--- src/rtl/result_collector_pkg.sv ---
// Shared NoC packet definitions used by PE, router and result collector.
package result_collector_pkg;

  localparam int PKT_W  = 32;
  localparam int DATA_W = 13;

  localparam int TYPE_LSB  = 29;
  localparam int DSTY_LSB  = 24;
  localparam int DSTX_LSB  = 21;
  localparam int SRCY_LSB  = 16;
  localparam int SRCX_LSB  = 13;
  localparam int PSUM_LSB  = 0;

  typedef enum logic [2:0] {
    PKT_FILTER = 3'b000,
    PKT_IFMAP  = 3'b001,
    PKT_PSUM   = 3'b010,
    PKT_RESULT = 3'b011
  } pkt_type_e;

  typedef struct packed {
    pkt_type_e          ptype;
    logic [4:0]         dst_y;
    logic [2:0]         dst_x;
    logic [4:0]         src_y;
    logic [2:0]         src_x;
    logic [DATA_W-1:0]  psum;
  } pkt_t;

  function automatic logic [PKT_W-1:0] make_pkt(
    input logic [2:0]        ptype,
    input logic [4:0]        src_y,
    input logic [DATA_W-1:0] psum
  );
    return {ptype, 5'd0, 3'd0, src_y, 3'd0, psum};
  endfunction

endpackage

--- src/rtl/result_collector_if.sv ---
// Valid/ready packet channel from the NoC into the collector.
interface result_collector_if #(
  parameter int WIDTH_PKT = 32
);

  logic                 pkt_valid;
  logic                 pkt_ready;
  logic [WIDTH_PKT-1:0] pkt_data;

  modport master (
    output pkt_valid,
    output pkt_data,
    input  pkt_ready
  );

  modport slave (
    input  pkt_valid,
    input  pkt_data,
    output pkt_ready
  );

endinterface

--- src/rtl/result_mem.sv ---
// Result storage: one write port, one registered read port.
module result_mem #(
  parameter int DEPTH = 105,
  parameter int WIDTH = 13,
  parameter int AW    = 7
) (
  input  logic             clk,
  input  logic             wr_en,
  input  logic [AW-1:0]    wr_addr,
  input  logic [WIDTH-1:0] wr_data,
  input  logic             rd_en,
  input  logic [AW-1:0]    rd_addr,
  output logic [WIDTH-1:0] rd_q
);

  logic [WIDTH-1:0] mem [DEPTH];

  always_ff @(posedge clk) begin
    if (wr_en) mem[wr_addr] <= wr_data;
    if (rd_en) rd_q <= mem[rd_addr];
  end

endmodule

--- src/rtl/result_collector.sv ---
// Collects final psum results per PE row into a flat buffer,
// then serves readout once every row has delivered DEPTH_R results.
module result_collector
  import result_collector_pkg::*;
#(
  parameter int WIDTH_PKT  = PKT_W,
  parameter int WIDTH_DATA = DATA_W,
  parameter int NUM_ROWS   = 5,
  parameter int DEPTH_R    = 21,
  localparam int TOTAL     = NUM_ROWS * DEPTH_R,
  localparam int AW        = $clog2(TOTAL)
) (
  input  logic                  clk,
  input  logic                  rst,
  result_collector_if.slave     pkt,
  input  logic                  clear,
  input  logic                  rd_en,
  input  logic [AW-1:0]         rd_addr,
  output logic [WIDTH_DATA-1:0] rd_data,
  output logic                  rd_valid,
  output logic                  done,
  output logic                  err_drop
);

  localparam int CW = $clog2(DEPTH_R + 1);
  localparam int TW = $clog2(TOTAL + 1);

  localparam logic [CW-1:0] CNT_MAX = CW'(DEPTH_R);
  localparam logic [TW-1:0] LAST_T  = TW'(TOTAL - 1);
  localparam logic [AW-1:0] DEPTH_A = AW'(DEPTH_R);
  localparam logic [AW-1:0] TOTAL_A = AW'(TOTAL);

  typedef enum logic {
    COLLECT,
    DONE
  } state_e;

  state_e state, state_nx;

  logic [CW-1:0]         row_cnt [NUM_ROWS];
  logic [TW-1:0]         total;
  pkt_t                  p;
  logic                  accept;
  logic                  store;
  logic                  drop;
  logic                  row_ok;
  logic [CW-1:0]         cnt_sel;
  logic [AW-1:0]         wr_addr;
  logic                  rd_hit;
  logic [WIDTH_DATA-1:0] rd_q;
  logic                  unused_fields;

  assign p = pkt_t'(pkt.pkt_data);
  assign unused_fields = ^{p.dst_y, p.dst_x, p.src_x};

  // Ready is withheld during reset and the clear cycle.
  assign pkt.pkt_ready = !rst && !clear && (state == COLLECT);
  assign accept = pkt.pkt_valid && pkt.pkt_ready;

  always_comb begin
    cnt_sel = '0;
    row_ok  = 1'b0;
    for (int r = 0; r < NUM_ROWS; r++) begin
      if (p.src_y == 5'(r)) begin
        cnt_sel = row_cnt[r];
        row_ok  = 1'b1;
      end
    end
  end

  assign store = accept && (p.ptype == PKT_RESULT) &&
                 row_ok && (cnt_sel < CNT_MAX);
  assign drop  = accept && !store;

  assign wr_addr = AW'(AW'(p.src_y) * DEPTH_A + AW'(cnt_sel));

  always_ff @(posedge clk or posedge rst) begin
    if (rst) state <= COLLECT;
    else     state <= state_nx;
  end

  always_comb begin
    state_nx = state;
    if (clear) begin
      state_nx = COLLECT;
    end else begin
      unique case (state)
        COLLECT: if (store && total == LAST_T) state_nx = DONE;
        DONE:    state_nx = DONE;
        default: state_nx = COLLECT;
      endcase
    end
  end

  always_ff @(posedge clk or posedge rst) begin
    if (rst) begin
      for (int r = 0; r < NUM_ROWS; r++) row_cnt[r] <= '0;
      total    <= '0;
      err_drop <= 1'b0;
    end else if (clear) begin
      for (int r = 0; r < NUM_ROWS; r++) row_cnt[r] <= '0;
      total    <= '0;
      err_drop <= 1'b0;
    end else begin
      for (int r = 0; r < NUM_ROWS; r++) begin
        if (store && p.src_y == 5'(r)) row_cnt[r] <= row_cnt[r] + CW'(1);
      end
      if (store) total <= total + TW'(1);
      if (drop)  err_drop <= 1'b1;
    end
  end

  assign done   = (state == DONE);
  assign rd_hit = rd_en && (state == DONE) && (rd_addr < TOTAL_A);

  always_ff @(posedge clk or posedge rst) begin
    if (rst) rd_valid <= 1'b0;
    else     rd_valid <= rd_hit;
  end

  assign rd_data = rd_valid ? rd_q : '0;

  result_mem #(
    .DEPTH (TOTAL),
    .WIDTH (WIDTH_DATA),
    .AW    (AW)
  ) u_mem (
    .clk     (clk),
    .wr_en   (store),
    .wr_addr (wr_addr),
    .wr_data (p.psum),
    .rd_en   (rd_hit),
    .rd_addr (rd_addr),
    .rd_q    (rd_q)
  );

endmodule

--- src/flat_wrapper.sv ---
// flat-port wrapper written by rule: the top's interface ports become plain ports
module result_collector_flat import result_collector_pkg::*;
#(
  parameter int WIDTH_PKT  = PKT_W,
  parameter int WIDTH_DATA = DATA_W,
  parameter int NUM_ROWS   = 5,
  parameter int DEPTH_R    = 21,
  localparam int TOTAL     = NUM_ROWS * DEPTH_R,
  localparam int AW        = $clog2(TOTAL)
)
  (clk, rst, clear, rd_en, rd_addr, rd_data, rd_valid, done, err_drop, pkt_pkt_valid, pkt_pkt_data, pkt_pkt_ready);
  result_collector_if #(.WIDTH_PKT(WIDTH_PKT)) pkt_i ();
  input  logic clk;
  input  logic rst;
  input  logic clear;
  input  logic rd_en;
  input  logic [AW-1:0] rd_addr;
  output logic [WIDTH_DATA-1:0] rd_data;
  output logic rd_valid;
  output logic done;
  output logic err_drop;
  input wire logic [$bits(pkt_i.pkt_valid)-1:0] pkt_pkt_valid;
  input wire logic [$bits(pkt_i.pkt_data)-1:0] pkt_pkt_data;
  output wire logic [$bits(pkt_i.pkt_ready)-1:0] pkt_pkt_ready;
  assign pkt_i.pkt_valid = pkt_pkt_valid;
  assign pkt_i.pkt_data = pkt_pkt_data;
  assign pkt_pkt_ready = pkt_i.pkt_ready;
  result_collector #(.WIDTH_PKT(WIDTH_PKT), .WIDTH_DATA(WIDTH_DATA), .NUM_ROWS(NUM_ROWS), .DEPTH_R(DEPTH_R)) u_core (.clk(clk), .rst(rst), .pkt(pkt_i), .clear(clear), .rd_en(rd_en), .rd_addr(rd_addr), .rd_data(rd_data), .rd_valid(rd_valid), .done(done), .err_drop(err_drop));
endmodule
--- config.mk ---
export PLATFORM = ihp-sg13g2
export DESIGN_NAME = result_collector_flat
export DESIGN_NICKNAME = d
export VERILOG_FILES = /design/src/rtl/result_collector_pkg.sv /design/src/rtl/result_collector_if.sv /design/src/rtl/result_mem.sv /design/src/rtl/result_collector.sv /design/src/flat_wrapper.sv
export SDC_FILE = /design/constraint.sdc
export NUM_CORES = 1
export LEC_CHECK = 0
export ABC_AREA = 1
export BUFFER_PORTS_ARGS = -buffer_cell sg13g2_buf_2
export CAP_MARGIN = 10
export CORE_MARGIN = 25
export CORE_UTILIZATION = 48
export CTS_CLUSTER_DIAMETER = 60
export DETAILED_ROUTE_END_ITERATION = 12
export PLACE_DENSITY = 0.71
export SYNTH_ARGS = -nofsm -noshare
export SYNTH_HDL_FRONTEND = slang
export SYNTH_HIERARCHICAL = 1
export SYNTH_SLANG_ARGS = --single-unit
--- constraint.sdc ---
create_clock -name clk -period 2.8 [get_ports clk]
set_input_delay 0.14 -clock clk [delete_from_list [all_inputs] [get_ports clk]]
set_output_delay 0.14 -clock clk [all_outputs]
set_load 0.01 [all_outputs]
-- Word level (Yosys, flattened, before mapping)
Memory sizes are Yosys's and may differ from the RTL's. A register that Yosys moved wholly into a read port is not among the register bits.
Cells that the tools add are included.
- output and inout bits: 17
- bits of input ports: 44
- bits in registers: 35
- memories kept: 1
- logic and storage cells: 79
- bits in writable memories: 1365
- memories (name ; words ; bits a word ; read ports ; clocked after memory_dff ; write ports ; RTL line ; source):
    u_core.u_mem.mem ; 105 ; 13 ; 1 ; 1 ; 1 ; result_mem.sv:16 ; logic [WIDTH-1:0] mem [DEPTH];
- magnitude comparators: 2
- add/sub/neg operators: 7
- mux-type cells: 26
- $mul: 1
- reduce and logical (&&, ||, !) cells: 26
- equal/unequal tests: 6
- bitwise operators: 1
- operators by type and width (operator ; number):
    two-way mux 5 bit ; 10
    adder 5 x 1 -> 5 bit (second input constant) ; 5
    two-way mux 25 bit ; 1
    logical AND 1 bit ; 15
    two-way mux 7 bit ; 2
    nonzero test 2 bit ; 7
    two-way mux 13 bit ; 1
    two-way mux 1 bit ; 11
    equality test 5 x 2 -> 1 bit (second input constant) ; 2
    adder 7 x 1 -> 7 bit (second input constant) ; 1
    adder 7 x 5 -> 7 bit ; 1
    equality test 7 bit (second input constant) ; 1
    < comparator 7 bit (second input constant) ; 1
    multiplier 5 x 5 -> 7 bit (second input constant) ; 1
    equality test 5 x 1 -> 1 bit (second input constant) ; 1
    equality test 5 x 3 -> 1 bit (second input constant) ; 1
    logical NOT 5 bit ; 1
    < comparator 5 bit (second input constant) ; 1
    equality test 3 x 2 -> 1 bit (second input constant) ; 1
    logical NOT 1 bit ; 3
    case mux 1 bit (2 select lines) ; 1
    inverter 1 bit ; 1

-- Depth between registers and ports, before layout
Gate-level depths: netlist (run 1).
- depth in word-level cells: 12
- depth in mapped cells: 27
- gate-level depth less buffers: 24

-- Cells and area by module
The synthesis (run 1) kept the hierarchy.
- modules (own cells, without submodules) (module ; sequential area each (µm²) ; cells an instance ; instances ; area each (µm²)):
    result_mem ; 67506.6 ; 7987 ; 1 ; 129174.2
    result_collector ; 1714.6 ; 323 ; 1 ; 4131.3

-- Worst setup path before layout (run 1)
OpenSTA, ideal clock, no wires.
- kind: input port to flip-flop
- start point: input port pkt_pkt_data[20]
- end point: memory u_core.u_mem.mem[18][10]
- path buffers: 3
- stages on the path: 22
- library setup time: 128 ps
- data required time: 2672 ps
- slack: 654 ps
- data arrival time: 2018 ps
- cell sequence: nor3_2 > nand2_2 > inv_2 > nand2_2 > nand2_1 > nand2_2 > xnor2_1 > xnor2_1 > nor2_2 > a21oi_2 > o21ai_1 > nand2_1 > nand3_1 > nand2_1 > inv_1 > nand2_1 > nor3_1 > buf_4 > nand2_1 > buf_4 > buf_8 > o21ai_1
- elaborated cells on any way between the ends: 22
- classes of those cells: add/sub (1); mul (1); order compare (1); eq/ne (4); mux (12); reduce/logical (3)
- RTL lines (item ; RTL line ; source):
    from (decl) ; flat_wrapper.sv:23 ; input wire logic [$bits(pkt_i.pkt_data)-1:0] pkt_pkt_data;
    branches (longest 6 deep; another with multiplier 5 x 5 -> 7 bit) ; - ;
    adder 7 x 5 -> 7 bit (*) ; result_collector.sv:75 ; assign wr_addr = AW'(AW'(p.src_y) * DEPTH_A + AW'(cnt_sel));
    net u_core.wr_addr[6] ; result_collector.sv:48 ; logic [AW-1:0] wr_addr;
    to (decl) ; result_mem.sv:16 ;
Mark *: on every way through the listed nets, which the timed path passes.

-- Final worst setup path (run 1)
- start point: input port pkt_pkt_data[17]
- end point: memory u_core.u_mem.mem[50][11]
The elaborated chain is that of the path after synthesis.

==> results of run 1 <==
## timing repair
item | 4_1_cts | 5_1_grt
setup buffers | 0 | 5
hold buffers | 10 | 0
hold endpoints to repair | 37 | 0
endpoints found under the setup margin | 0 | 1111
resized for setup | 0 | 29
## worst paths after layout
kind                                          from  slack (ns)                        to
setup / recovery                  pkt_pkt_data[17]        0.13  u_core/u_mem/mem[50][11]
hold / removal                    pkt_pkt_data[20]        0.12        u_core/row_cnt[15]
setup reg to reg                 u_core/row_cnt[3]        0.25  u_core/u_mem/mem[50][11]
hold reg to reg            u_core/u_mem/mem[91][2]        0.28   u_core/u_mem/mem[91][2]
max in group asynchronous                      rst        1.76           u_core/total[5]
min in group asynchronous                      rst        0.44           u_core/err_drop
## area by class of cell
| class | instances | area, sq um | share of cell area, % |
|---|---|---|---|
| clock buffers | 257 | 11400 | 7.33 |
| clock inverters | 35 | 229 | 0.147 |
| inverters | 350 | 1950 | 1.25 |
| multi-input cells | 5737 | 48600 | 31.2 |
| flip-flops and latches | 1413 | 69200 | 44.4 |
| tie cells | 1378 | 10000 | 6.42 |
| repair buffers | 1397 | 14500 | 9.28 |
## kinds of logic (layout without fill, tap and decap cells)
logic type	after synthesis	count (layout)	synth area share (%)
AND/OR/NAND/NOR	3797	3797	23.0
buffers and inverters	1159	2039	11.7
multiplexers	5	5	0.0681
XOR/XNOR	16	16	0.174
AO/OA/AOI/OAI	1919	1919	13.1
other	1	1378	0.00544
flip-flops	1413	1413	51.9
## state kept, by name, summed over array words and instances (netlist names)
register and cells:
u_core/u_mem/rd_q 13, u_core/rd_valid 1, u_core/total 7, u_core/done 1
u_core/err_drop 1, u_core/row_cnt 25, u_core/u_mem/mem 1365
## power groups by stage
stage	sequential [mW]	combinational, mW	clock [mW]
after detailed placement	27.7	2.12	0
final	27.4	2.23	19.6
after global placement	27.7	2.10	0
after global routing	27.4	2.46	20.4
after CTS	27.4	2.14	19.6
after floorplan	27.6	1.61	0
## routing by layer
layer   wire length, um  GRT usage [%]
Metal5              381         0.0110
Metal2           146000           26.0
Metal3           132000           18.2
Metal4            13700          0.255
## cells in the mapped netlist, types with 3 or more instances
| master | instances | share of area (%) |
|---|---|---|
| nand2_1 | 2145 | 12 |
| buf_16 | 35 | 1.2 |
| nor3_2 | 10 | 0.12 |
| xnor2_1 | 7 | 0.076 |
| mux2_1 | 5 | 0.068 |
| nor2_1 | 219 | 1.2 |
| buf_4 | 322 | 3.5 |
| a21oi_1 | 324 | 2.2 |
| nor3_1 | 57 | 0.39 |
| a22oi_1 | 7 | 0.057 |
| nand3_1 | 782 | 5.3 |
| and2_1 | 4 | 0.027 |
| buf_1 | 162 | 0.88 |
| xor2_1 | 9 | 0.098 |
| buf_2 | 45 | 0.31 |
| nor2b_1 | 13 | 0.088 |
| a21o_1 | 4 | 0.038 |
| o21ai_1 | 1580 | 11 |
| nand4_1 | 5 | 0.041 |
| nand2b_1 | 415 | 2.8 |
| nor2_2 | 11 | 0.090 |
| nand3b_1 | 116 | 1.1 |
| a21oi_2 | 3 | 0.033 |
| inv_1 | 335 | 1.4 |
| dfrbpq_1 | 1413 | 52 |
| nand2_2 | 14 | 0.11 |
| buf_8 | 245 | 4.3 |
| inv_2 | 13 | 0.071 |
## stage by stage
| step | area, sq um | setup WS (ns) | setup TNS [ns] |
|---|---|---|---|
| 2_1_floorplan | 143000 | 0.654 | 0 |
| 3_3_place_gp | 144000 | -0.0252 | -0.118 |
| 3_5_place_dp | 144000 | -0.0267 | -0.208 |
| 4_1_cts | 156000 | 0.122 | 0 |
| 5_1_grt | 156000 | -0.0597 | -1.37 |
| 6_report | 156000 | 0.126 | 0 |
## worst register-to-register path, stage by stage (launching register included)
cell and delay (ns):
dfrbpq_1 0.20, nand3_1 0.06, nand2_1 0.06, nor2b_1 0.10, nand3_1 0.11, nand2_2 0.07, nand2_1 0.09, nand2b_1 0.07
nand2_1 0.06, nand2_1 0.06, nand3_1 0.11, a21oi_2 0.10, o21ai_1 0.10, nand2_1 0.06, nand2_1 0.05, nand2_1 0.05
nand2_2 0.13, inv_2 0.08, nand2_2 0.10, nor3_1 0.11, buf_4 0.16, buf_1 0.08, nand2_1 0.05, buf_4 0.11
buf_2 0.12, o21ai_1 0.11
==> metrics.csv, run 1 <==
metric;value;unit
run status;complete, but fails checks;
failing checks;max-fanout violations;
Final Slew Violations;0;
Clock Root Buffer;buf_16;
sum of buffers and inverters on the critical path;8;
worst slew slack as a fraction of its limit;75.3;%
kind of start point of the critical path;primary input;
remaining global-route overflow;0;
average routed wire per standard cell;27.7;um
average size of a mapped cell;16.0;sq um
CP Class;in -> reg;
number of setup violations in the final report;0;
maximum fanout count along the critical path;8;
top library cells by usage in the layout, fill and taps aside;2,132 x nand2_1, 1,580 x o21ai_1, 1,413 x dfrbpq_1, 1,378 x tiehi, 797 x buf_1;
net switching fraction of the power;16.5;%
Warnings, synthesis;5;
final weighted congestion in routability-driven placement;0.487;
worst slew pin tran;0.620;ns
share of total power in combinational logic;4.5;%
Critical Path AT;2.98;ns
worst hold path type;in -> reg;
max_cap viols;0;
signed area change from the synthesized netlist to the final layout;16.9;%
number of distinct standard cells referenced by the synthesized netlist;36;
gate family responsible for the most delay along the worst path;buffers and inverters;
most used flip-flop cell after synthesis;dfrbpq_1;
Worst path most repeated cell;nand2_2;
H-tree level count;5;
number of cells in the design after placement;10300;
number of well taps;0;
Synth Cell Area;0.133;sq mm
Final Hold Fails;0;
Routed WL;292000;um
Total GRT Usage;10.9;%
Critical Path Sink Type;register;
Hold Path Depth;6;
post-route insts no fill;10600;
diode count;0;
path depth of the worst reg2reg path;25;
remaining antenna violation count;0;
Initial Util;48.2;%
clock insertion delay at the later pin of the skew report;0.45;ns
TritonCTS sink count;1413;
Tcrit/Tclk final;95.5;%
# IOs;61;
CORE AREA;0.276;sq mm
post-route worst hold slack;0.124;ns
DIE HEIGHT;577;um
power spent charging and discharging nets;8.10;mW
number of nets in the final layout;10600;
pin count of the biggest net entering global routing;17;
gate count after technology mapping;8310;
antenna violations before repair;1;
maximum buffer depth of the clock tree;4;
number of DRC markers after the initial detailed-route iteration;4167;
Post-Route Utilization;56.4;%
data required time at the worst endpoint;3.11;ns
worst-case vdd ir drop;18.9;mV
clock network fraction of total power;39.7;%
leakage power summed over all cells;8420;nW
share of post-route cells with drive strength above 1;8.87;%
area of the die;0.333;sq mm
pins over their fanout limit;1;
sequential share of power;55.7;%
total number of cells along the worst setup path;25;
most common cell after layout, fill and taps aside;nand2_1;
detailed placer's ending HPWL;222000;um
cell-internal power;41.1;mW
first drt pass iteration count;5;
IO buf count;49;
Pwr Total;49.2;mW
Max Freq;374;MHz
Critical Path Slowest Stage Cell;dlygate4sd3_1;
wire length of the first global-routing pass;438000;um
DRC violations left;0;
flop and latch count out of synthesis;1413;
CTS tree;built;
Tmin final;2.67;ns
die boundary width;577;um
final-layout fill cell count;14900;
register area share after synthesis;51.9;%
delay of the slowest cell on the worst path;0.37;ns
vias in the first global route;60500;
number of buffers added by the clock tree synthesis step;240;
# rows;139;
via/cell ratio;5.84;
power density over the cells;316;mW/mm^2
via count;61700;
RSZ-0062 raised after global routing;true;
largest clock skew in the final design;0.0167;ns
CTS clock-pin slew for the worst setup and hold paths;0.03;ns
Power figures use the tool's default switching activity.
==> inputs of run 2 (changes only) <==
- clock period: 2.8 -> 2.7 ns (I/O delays scaled with it)
==> run 2 against run 1 <==
  * The run still ends with max-fanout violations unresolved
  * Core utilization is 0.41 points higher
  * First-iteration DRC count is 5.4% lower
  * Clock skew hardly changed
  * Non-clock buffer count is 117 higher
  * Global-route usage hardly changed
  * Worst setup slack better by 0.014 ns
  * Largest power group unchanged
==> metrics.csv, run 2 (synthesis gave the netlist of run 1 again) <==
metric;value;unit
run status;complete, but fails checks;
failing checks;max-fanout violations;
Metal3 wirelength from detailed routing;134000;um
remaining antenna violation count;0;
Metal2 Routed Length;144000;um
total cell area at the placement stage;0.145;sq mm
kind of start point of the critical path;register;
uppermost metal layer occupied by signal nets;Metal5;
post-route insts no fill;10700;
power density over the cells;323;mW/mm^2
sequential cell area;0.0692;sq mm
top library cells by usage in the layout, fill and taps aside;2,132 x nand2_1, 1,580 x o21ai_1, 1,409 x dfrbpq_1, 1,378 x tiehi, 865 x buf_1;
Final Hold Fails;0;
Max Freq;391;MHz
registers with the most flip-flops;u_core/u_mem/mem (1365), u_core/row_cnt (25), u_core/u_mem/rd_q (13);
number of buffers added by the clock tree synthesis step;234;
Post-Route Utilization;56.8;%
Hold Path Depth;3;
via/cell ratio;5.83;
max_cap viols;0;
Routed WL;293000;um
clock insertion delay at the later pin of the skew report;0.45;ns
worst-case vdd ir drop;14.8;mV
area of the die;0.333;sq mm
path depth of the worst reg2reg path;18;
CORE AREA;0.276;sq mm
Final Slew Violations;0;
maximum buffer depth of the clock tree;4;
DIE HEIGHT;577;um
Total GRT Usage;11.0;%
worst hold path type;in -> reg;
final standard cell area without fillers;0.157;sq mm
worst slew slack as a fraction of its limit;76.6;%
H-tree level count;5;
final weighted congestion in routability-driven placement;0.484;
Critical Path AT;2.86;ns
first drt pass iteration count;5;
worst hold start;pkt_pkt_data[8];
share of post-route cells with drive strength above 1;9.21;%
wire length of the first global-routing pass;439000;um
beginning of the worst register-to-register path;u_core/row_cnt[24];
largest clock skew in the final design;0.0166;ns
Reg with most FFs;u_core/u_mem/mem;
data required time at the worst endpoint;3.00;ns
Tcrit/Tclk final;94.8;%
Worst setup startpoint;u_core/row_cnt[24];
diode count;0;
number of flip-flops under the largest register name;1365;
pin count of the biggest net entering global routing;17;
TritonCTS sink count;1413;
Pwr Total;50.6;mW
Tmin final;2.56;ns
average routed wire per standard cell;27.5;um
antenna violations before repair;2;
worst slew pin tran;0.587;ns
maximum fanout count along the critical path;8;
die boundary width;577;um
most common cell after layout, fill and taps aside;nand2_1;
final-layout fill cell count;14900;
leakage power summed over all cells;8370;nW
Critical Path Sink Type;register;
DRC violations left;0;
Clock Root Buffer;buf_16;
signed area change from the synthesized netlist to the final layout;17.8;%
CP Class;reg -> reg;
delay of the slowest cell on the worst path;0.24;ns
series of cell instances along the critical path;a221oi_1 -> nand3_1 -> xor2_1 -> xor2_1 -> xnor2_1 -> o21ai_1 -> nand2_1 -> nand2_1 -> nand2_1 -> nand2_2 -> nand2_2 -> buf_1 -> nor3_2 -> buf_8 -> buf_1 -> nand2_2 -> buf_2 -> o21ai_1;
# IOs;61;
number of cells in the design after placement;10400;
via count;62200;
Initial Util;48.2;%
RSZ-0062 raised after global routing;true;
# rows;139;
CTS clock-pin slew for the worst setup and hold paths;0.02;ns
IO buf count;49;
Metal4 WL post-DR;15200;um
number of nets in the final layout;10700;
Critical Path Slowest Stage Cell;nor3_2;
detailed placer's ending HPWL;224000;um
number of well taps;0;
CTS tree;built;
number of DRC markers after the initial detailed-route iteration;3943;
pins over their fanout limit;1;
number of setup violations in the final report;0;
vias in the first global route;61000;
multi-input gate area in the final layout;0.0486;sq mm
remaining global-route overflow;0;
## run 2: cell count changes in the layout (fill, tap and decap cells not counted), sizes merged
cell | previous run | this run
buf | 1644 | 1755
dlygate4sd3 | 10 | 6
inv | 385 | 379
## run 2: worst paths after layout
| check | end | slack, ns |
|---|---|---|
| hold reg to reg | u_core/u_mem/mem[39][3] | 0.28 |
| setup / recovery | u_core/u_mem/mem[83][1] | 0.14 |
| setup reg to reg | u_core/u_mem/mem[83][1] | 0.14 |
| min in group asynchronous | u_core/row_cnt[1] | 0.35 |
| hold / removal | u_core/u_mem/mem[56][8] | 0.15 |
| max in group asynchronous | u_core/row_cnt[18] | 1.64 |
## run 2: stage by stage
step | hold slack, ns | worst slack [ns] | setup TNS, ns
6_report | 0.150 | 0.140 | 0
5_1_grt | 0.0810 | -0.0630 | -1.09
4_1_cts | 0.0301 | 0.101 | 0
3_5_place_dp | 0.276 | -0.345 | -43.40
3_3_place_gp | 0.271 | -0.360 | -41.13
2_1_floorplan | 0.228 | 0.559 | 0
## run 2: worst max-delay path: cells and delay by family (launching register included)
kind	cells	cell delay (ns)
DFF	1	0.18
xor gates and xnor gates	3	0.43
AOI/OAI and AO/OA	3	0.42
buffers and inverters	4	0.47
and+or+nand+nor	8	0.90
## run 2: timing repair
item	CTS	global route
cloned	0	0
resized for setup	1	37
setup endpoints to repair	99	1108
hold buffers	6	0
hold endpoints to repair	20	0
pin swaps	0	13
setup buffers	0	13
## run 2: area by class of cell
cell class	count	share of cell area, %
Clock buffer	247	7.05
Inverter	350	1.25
Multi-Input combinational cell	5737	30.9
Sequential cell	1413	44.1
Clock inverter	29	0.124
Tie cell	1378	6.37
Timing Repair Buffer	1514	10.2
## run 2: power by group
group          total (mW)  internal (mW)  switching (mW)
Sequential           28.5           28.4          0.0198
Combinational        2.38          0.653            1.73
Clock                19.8           13.2            6.61
## run 2: metal layers
| layer | track usage (%) | vias to the layer above |
|---|---|---|
| Metal5 | 0 | - |
| Metal4 | 0.430 | 44 |
| Metal3 | 18.6 | 2014 |
| Metal1 | - | 31700 |
| Metal2 | 25.6 | 28400 |
